[src/rtl/riscv_pkg.sv]
// rtl/riscv_pkg.sv - shared constants and IF/ID record for the fetch stage
package riscv_pkg;

  localparam int XLEN = 32;
  localparam logic [XLEN-1:0] NOP_INSTR  = 32'h0000_0013;
  localparam logic [XLEN-1:0] HALT_INSTR = 32'hFFFF_FFFF;

  typedef enum logic {
    ST_RUN  = 1'b0,
    ST_HALT = 1'b1
  } fetch_state_t;

  typedef struct packed {
    logic            valid;
    logic [XLEN-1:0] pc;
    logic [XLEN-1:0] pc4;
    logic [XLEN-1:0] instr;
  } if_id_t;

endpackage

[src/rtl/fetch_pc_gen.sv]
// rtl/fetch_pc_gen.sv - program counter with redirect/stall/halt priority and RUN/HALT state
module fetch_pc_gen
  import riscv_pkg::*;
#(
  parameter logic [XLEN-1:0] RESET_PC = 32'h0000_0000
) (
  input  logic            clk,
  input  logic            rst,
  input  logic            stall,
  input  logic            redirect_valid,
  input  logic [XLEN-1:0] redirect_pc,
  input  logic            halt_hit,
  input  logic            fault_hit,
  input  logic            fault_lock,
  output logic [XLEN-1:0] pc,
  output logic            halted
);

  fetch_state_t state;

  always_ff @(posedge clk) begin
    if (rst) begin
      pc    <= RESET_PC;
      state <= ST_RUN;
    end else if (redirect_valid) begin
      // A redirect abandons a wrong-path halt, but never a bounds fault.
      pc    <= redirect_pc;
      state <= fault_lock ? ST_HALT : ST_RUN;
    end else if (!stall && state == ST_RUN) begin
      if (fault_hit || halt_hit) begin
        state <= ST_HALT;
      end else begin
        pc <= pc + 32'd4;
      end
    end
  end

  assign halted = (state == ST_HALT);

endmodule

[src/rtl/instr_fetch_unit.sv]
// rtl/instr_fetch_unit.sv - instruction fetch stage with IF/ID register; optional FETCH_BOUNDS_EN fault check
module instr_fetch_unit
  import riscv_pkg::*;
#(
  parameter logic [XLEN-1:0] RESET_PC = 32'h0000_0000,
  parameter int              ADDR_W   = 5
) (
  input  logic              clk,
  input  logic              rst,
  output logic [ADDR_W-1:0] rom_addr,
  input  logic [XLEN-1:0]   rom_instr,
  input  logic              stall,
  input  logic              redirect_valid,
  input  logic [XLEN-1:0]   redirect_pc,
  output logic              if_id_valid,
  output logic [XLEN-1:0]   if_id_pc,
  output logic [XLEN-1:0]   if_id_pc4,
  output logic [XLEN-1:0]   if_id_instr,
  output logic              halted,
  output logic              fetch_fault
);

  logic [XLEN-1:0] pc;
  logic            halt_hit;
  logic            fault_hit;
  logic            fault_q;
  if_id_t          if_id;

  assign rom_addr = pc[ADDR_W+1:2];
  assign halt_hit = (rom_instr == HALT_INSTR);

`ifdef FETCH_BOUNDS_EN
  logic bounds_bad;
  assign bounds_bad = (pc[1:0] != 2'b00) || (pc[XLEN-1:ADDR_W+2] != '0);
  assign fault_hit  = bounds_bad && !halted && !stall;

  always_ff @(posedge clk) begin
    if (rst) begin
      fault_q <= 1'b0;
    end else if (!redirect_valid && fault_hit) begin
      fault_q <= 1'b1;
    end
  end
`else
  assign fault_hit = 1'b0;
  assign fault_q   = 1'b0;
`endif

  fetch_pc_gen #(
    .RESET_PC (RESET_PC)
  ) u_pc_gen (
    .clk            (clk),
    .rst            (rst),
    .stall          (stall),
    .redirect_valid (redirect_valid),
    .redirect_pc    (redirect_pc),
    .halt_hit       (halt_hit),
    .fault_hit      (fault_hit),
    .fault_lock     (fault_q),
    .pc             (pc),
    .halted         (halted)
  );

  always_ff @(posedge clk) begin
    if (rst) begin
      if_id.valid <= 1'b0;
      if_id.pc    <= '0;
      if_id.pc4   <= '0;
      if_id.instr <= NOP_INSTR;
    end else if (redirect_valid) begin
      if_id.valid <= 1'b0;
      if_id.instr <= NOP_INSTR;
    end else if (!stall) begin
      if (halted || fault_hit) begin
        if_id.valid <= 1'b0;
        if_id.instr <= NOP_INSTR;
      end else begin
        // The halt word itself retires as a valid instruction.
        if_id.valid <= 1'b1;
        if_id.pc    <= pc;
        if_id.pc4   <= pc + 32'd4;
        if_id.instr <= rom_instr;
      end
    end
  end

  assign if_id_valid = if_id.valid;
  assign if_id_pc    = if_id.pc;
  assign if_id_pc4   = if_id.pc4;
  assign if_id_instr = if_id.instr;
  assign fetch_fault = fault_q;

endmodule
[config.mk]
export PLATFORM = asap7
export DESIGN_NAME = instr_fetch_unit
export DESIGN_NICKNAME = d
export VERILOG_FILES = /design/src/rtl/riscv_pkg.sv /design/src/rtl/fetch_pc_gen.sv /design/src/rtl/instr_fetch_unit.sv
export SDC_FILE = /design/constraint.sdc
export NUM_CORES = 1
export LEC_CHECK = 0
export BUFFER_PORTS_ARGS = -buffer_cell BUFx2_ASAP7_75t_R
export CORE_ASPECT_RATIO = 1.4
export CORE_UTILIZATION = 45
export CORNER = TC
export DETAILED_ROUTE_END_ITERATION = 8
export GPL_TIMING_DRIVEN = 0
export PLACE_DENSITY = 0.8
export SYNTH_ARGS = -nofsm -noshare
export SYNTH_HDL_FRONTEND = slang
export SYNTH_SLANG_ARGS = --single-unit
[constraint.sdc]
# times in ps, capacitances in fF
create_clock -name clk -period 420 [get_ports clk]
set_clock_uncertainty 10 [all_clocks]
set_input_delay 84 -clock clk [delete_from_list [all_inputs] [get_ports clk]]
set_output_delay 84 -clock clk [all_outputs]
set_load 2 [all_outputs]
==> results of run 1 <==
placed cells by master (no fill, tap or decap):
cell	n
AND2x2	56
AND3x1	5
OAI21x1	8
AO32x2	1
BUFx4f	3
AOI22x1	2
OA211x2	49
AOI21x1	6
OA22x2	2
NAND2x1	54
AO221x1	2
AND4x1	12
XNOR2x1	1
OA31x2	1
AND5x1	6
XNOR2x2	12
AO21x1	17
AO22x1	40
OR3x1	28
OR2x2	8
OR5x1	3
BUFx6f	2
AO32x1	17
OR4x1	15
INVx3	2
TIELOx1	1
BUFx2	232
AOI211x1	3
DFFHQNx1	128
XOR2x2	5
NOR2x1	23
BUFx4	1
BUFx10	20
OA21x2	25
AOI221x1	1
OAI22x1	3
INVx1	123
BUFx24	4
area by class of cell:
cell class	count	area share [%]
Clock inverter	2	0.129
Tap cell	122	3.15
Multi-Input combinational cell	405	38.0
Inverter	123	4.77
Buffer	63	4.20
Tie cell	1	0.0387
Timing Repair Buffer	169	10.9
Clock buffer	30	5.70
Sequential cell	128	33.1
path summary, 6_finish.rpt:
check                                                 start                            to  slack [ps]  cells after the start
worst max-delay path            u_pc_gen.pc[3]$_SDFFE_PP0P_  u_pc_gen.pc[23]$_SDFFE_PP0P_          31                      7
worst min-delay path                        redirect_pc[17]  u_pc_gen.pc[17]$_SDFFE_PP0P_          14                      3
worst max register to register  u_pc_gen.pc[3]$_SDFFE_PP0P_  u_pc_gen.pc[23]$_SDFFE_PP0P_          31                      7
worst min register to register    if_id_pc[30]$_SDFFE_PP0P_     if_id_pc[30]$_SDFFE_PP0P_          50                      1
per-layer routing:
layer	vias up	global-route usage, %	routed length (um)
M6	0	0	0
M4	96	4.75	293
M1	2790	-	-
M2	3658	19.7	721
M5	0	4.06	114
M7	-	0	0
M3	538	21.6	1100
power by group:
group	total, mW	internal, mW	switching (mW)
clock	0.467	0.320	0.147
sequential	0.396	0.385	0.0112
combinational	0.134	0.0652	0.0690
total	0.997	0.770	0.227
cell families after synthesis:
kind of cell | count (synthesis) | share of synthesized area [%]
buffers and inverters | 186 | 11.2
xor gates and xnor gates | 18 | 3.21
and+or+nand+nor | 210 | 21.0
AOI/OAI and AO/OA | 177 | 23.2
DFF | 128 | 41.3
other | 1 | 0.0484
per-stage QoR:
step,util [%],std cells
6_report,57.4,1043
5_1_grt,57.4,1043
4_1_cts,57.4,1043
3_5_place_dp,54.1,1011
3_3_place_gp,54.1,1011
2_1_floorplan,-,720
state kept, by name (all words and copies together), names as in the netlist:
| signal | count |
|---|---|
| if_id_valid | 1 |
| if_id_pc | 32 |
| if_id_pc4 | 30 |
| if_id_instr | 32 |
| u_pc_gen.halted | 1 |
| u_pc_gen.pc | 32 |
worst max-delay path: stages (launching register included):
cell	delay, ps
DFFHQNx1	74
OR5x1	67
OR4x1	53
BUFx6f	28
OR3x1	42
OR4x1	50
AOI21x1	19
AO32x2	31
==> qor.yml, run 1 <==
clock_tree:
  cts_max_path_buffers: 2
  clk_pin_slew_ps: 14
  cts-buffers-inserted: 17
  post_cts_resize_count: 0
  root_buffer: "BUFx4"
  postCtsSetupBuffers: 0
  cts_sinks: 128
  holdBufCountCts: 0
  cts_tree: "done"
  worstSkewPairLatency_ps: 83
  htree_levels: 4
die:
  die_area_um2: 262
  die_y_um: 18.8
  core_um2: 197
  rows: 61
  die_w_um: 14.0
  io-pin-count: 172
  start_util_pct: 46.0
power:
  power.total_mw: 0.997
  power_leakage_nw: 102
  powerDensity_mw_per_mm2: 8830
  peakVddDrop_mv: 3.58
detailed_routing:
  wire_per_inst_um: 2.13
  drt_iter0_markers: 122
  dr.pass1.iters: 4
  drtAntennaViolNets: 0
  route.detailed.drc: 0
  vias: 7082
  routed_wl_um: 2220
  via_per_inst: 6.79
global_routing:
  grt_max_degree: 17
  grt_pass1_wl_um: 3330
  grt_pass1_vias: 6542
  track_usage_pct: 10.3
  overflow: 0
cells_and_area:
  multiInputGateArea_um2: 42.9
  layout.nets: 976
  syn2layout_area_growth_pct: 24.8
  regArea_um2: 37.3
  fill_cells: 1035
  diodes: 0
  drive_gt1_share_pct: 45.9
  design_area_um2: 113
hold_path:
  min_path_type: "in2reg"
yosys:
  synthTopCellsByArea: "DFFHQNx1 (41%), OA211x2 (6.3%), INVx1 (5.9%)"
  ys.flop_type: "DFFHQNx1"
  syn_nets: 788
  synth_seq_cells: 128
  synthArstFlopShare_pct: 0
  synth_cell_types: 33
  synth_area_um2: 90.4
  syn_area_per_cell_um2: 0.126
  ys.warnings.count: 1
  synth_top_cell_area_share_pct: 41.3
  synthMostInstantiatedCell: "DFFHQNx1"
  yosysTopAreaCell: "DFFHQNx1"
  ys_seq_area_share_pct: 41.3
  synth_common_cells: "DFFHQNx1 (128), INVx1 (123), BUFx2 (61), AND2x2 (56), NAND2x1 (54)"
  synthCells: 720
placement:
  dp_slack_ps: 33.4
  place_congestion: 0.581
  hpwl_um: 1750
  dpl-instance-area_um2: 106
  port_buffers: 169
timing:
  report.final.slew_viol_count: 0
  whs_ps: 13.9
  setup_slack_ps: 31.3
  relSlewSlack_pct: 77.5
  setup_violations: 0
  setup_tns_ps: 0
  max_freq_mhz: 2570
  finalCritPeriodShare_pct: 92.6
  finalHoldViolations: 0
  worstMarginPinSlew_ps: 71.9
  rsz0062_at_grt: "false"
  period_needed_ps: 389
setup_path:
  critPathRequiredTime_ps: 479
  crit_fanout: 10
  start_kind: "register"
  cp-end-kind: "register"
  cp.arrival_ps: 448
  criticalPathCategory: "reg2reg"
run_status:
  outcome: "finished clean"
run:
  drv_cap: 0
(Power assumes the default switching activity.)
==> run 2: changes to the inputs <==
- CORE_UTILIZATION: 45 -> 55
- PLACE_DENSITY: 0.8 -> 0.92
==> run 2 against run 1 <==
  * Sequential share of layout area up 0.36 points
  * Worst setup slack worse by 7.8 ps
  * Clock power down 11%
  * Core utilization up 12 points
  * Critical path depth unchanged
  * Register-to-register slack worse by 8 ps
  * Power down 5.3%
  * Combinational power about the same
  * Non-clock buffer count unchanged
  * Critical path type unchanged
  * Highest routed layer unchanged
==> qor.yml, run 2 (synthesis results as in run 1) <==
run_status:
  outcome: "finished clean"
placement:
  dpl-instance-area_um2: 106
  hpwl_um: 1710
  place_congestion: 0.631
  port_buffers: 169
clock_tree:
  cts-buffers-inserted: 17
  cts_sinks: 128
  cts_max_path_buffers: 2
  post_cts_resize_count: 0
  postCtsSetupBuffers: 0
  clk_pin_slew_ps: 15
  htree_levels: 4
  holdBufCountCts: 0
  worstSkewPairLatency_ps: 83
  root_buffer: "BUFx4"
  cts_tree: "done"
die:
  die_w_um: 12.8
  core_um2: 160
  die_area_um2: 220
  io-pin-count: 172
  die_y_um: 17.2
  start_util_pct: 56.4
  rows: 55
cells_and_area:
  diodes: 0
  final_common_cell: "BUFx2"
  drive_gt1_share_pct: 45.9
  design_area_um2: 112
  layout.nets: 976
  syn2layout_area_growth_pct: 23.5
  final_cell_mix: "BUFx2 (231), DFFHQNx1 (128), INVx1 (123)"
detailed_routing:
  route.detailed.drc: 0
  routed_wl_um: 2240
  drtAntennaViolNets: 0
  m2_length_um: 665
  highest_layer: "M5"
  vias: 7240
  wire_per_inst_um: 2.17
  via_per_inst: 7.02
  dr.pass1.iters: 4
  route.m3.wl_um: 1140
  drt_iter0_markers: 175
  wl_m4_um: 308
setup_path:
  cp_slowest_cell: "DFFHQNx1"
  cp-end-kind: "register"
  critPathRequiredTime_ps: 479
  cp_common_cell: "OR4x1"
  crit_chain: "OR5x1 > OR4x1 > BUFx6f > OR3x1 > OR4x1 > AOI21x1 > AO32x2"
  start_kind: "register"
  criticalPathCategory: "reg2reg"
  crit_fanout: 10
  cpPeakStageDelay_ps: 74
  cp.arrival_ps: 455
power:
  power_leakage_nw: 101
  peakVddDrop_mv: 5.90
  power.total_mw: 0.944
  powerDensity_mw_per_mm2: 8460
timing:
  period_needed_ps: 397
  rsz0062_at_grt: "false"
  setup_violations: 0
  finalCritPeriodShare_pct: 94.4
  report.final.slew_viol_count: 0
  worstMarginPinSlew_ps: 68.1
  setup_tns_ps: 0
  relSlewSlack_pct: 78.7
  finalHoldViolations: 0
  max_freq_mhz: 2520
global_routing:
  grt_max_degree: 17
  grt_pass1_wl_um: 3410
  grt_pass1_vias: 6843
  track_usage_pct: 12.2
  overflow: 0
run:
  drv_cap: 0
hold_path:
  min_path_type: "in2reg"
==> run 2: final cells by class <==
cell class / instances / area (um^2)
clock buffer: 24 / 4.96
multi-input combinational: 405 / 42.9
tie: 1 / 0.0437
buffer: 63 / 4.74
tap: 110 / 3.21
clock inverter: 8 / 0.744
timing repair buffer: 169 / 12.3
inverter: 123 / 5.38
sequential: 128 / 37.3
fill: 786 / 48.7
==> run 2: layer usage <==
layer	up-vias	GRT usage (%)
M7	-	0
M6	0	0
M5	0	4.61
M4	129	5.34
M3	635	26.1
M2	3686	23.2
M1	2790	-
==> run 2: power breakdown <==
| part | leakage [nW] | switching, mW | total, mW | internal (mW) |
|---|---|---|---|---|
| Combinational | 63.7 | 0.0695 | 0.135 | 0.0652 |
| Clock | 8.31 | 0.159 | 0.414 | 0.254 |
| Sequential | 28.6 | 0.0114 | 0.396 | 0.384 |
| Total | 101 | 0.240 | 0.944 | 0.704 |
==> run 2: worst max-delay path, delay by kind of cell (launching register included) <==
family,cells,cell delay [ps]
simple gates,4,216
flops,1,74
compound gates,2,51
buf+inv,1,28
==> run 2: stage by stage <==
step                hold WS, ps  setup WS (ps)  std cells  util, %
floorplan                  46.4           65.5        720        -
finish                     14.2           23.5       1031     69.6
detailed placement         48.0           33.6        999     66.1
global route               12.2           17.5       1031     69.6
CTS                        13.2           27.4       1031     69.6
global placement           48.3           36.7        999     66.1
==> run 2: worst paths after layout <==
path,from,end,slack (ps),depth (start not counted)
min,redirect_pc[17],u_pc_gen.pc[17]$_SDFFE_PP0P_,14,3
max,u_pc_gen.pc[3]$_SDFFE_PP0P_,u_pc_gen.pc[23]$_SDFFE_PP0P_,23,7
max reg2reg,u_pc_gen.pc[3]$_SDFFE_PP0P_,u_pc_gen.pc[23]$_SDFFE_PP0P_,23,7
min reg2reg,if_id_pc[30]$_SDFFE_PP0P_,if_id_pc[30]$_SDFFE_PP0P_,49,1
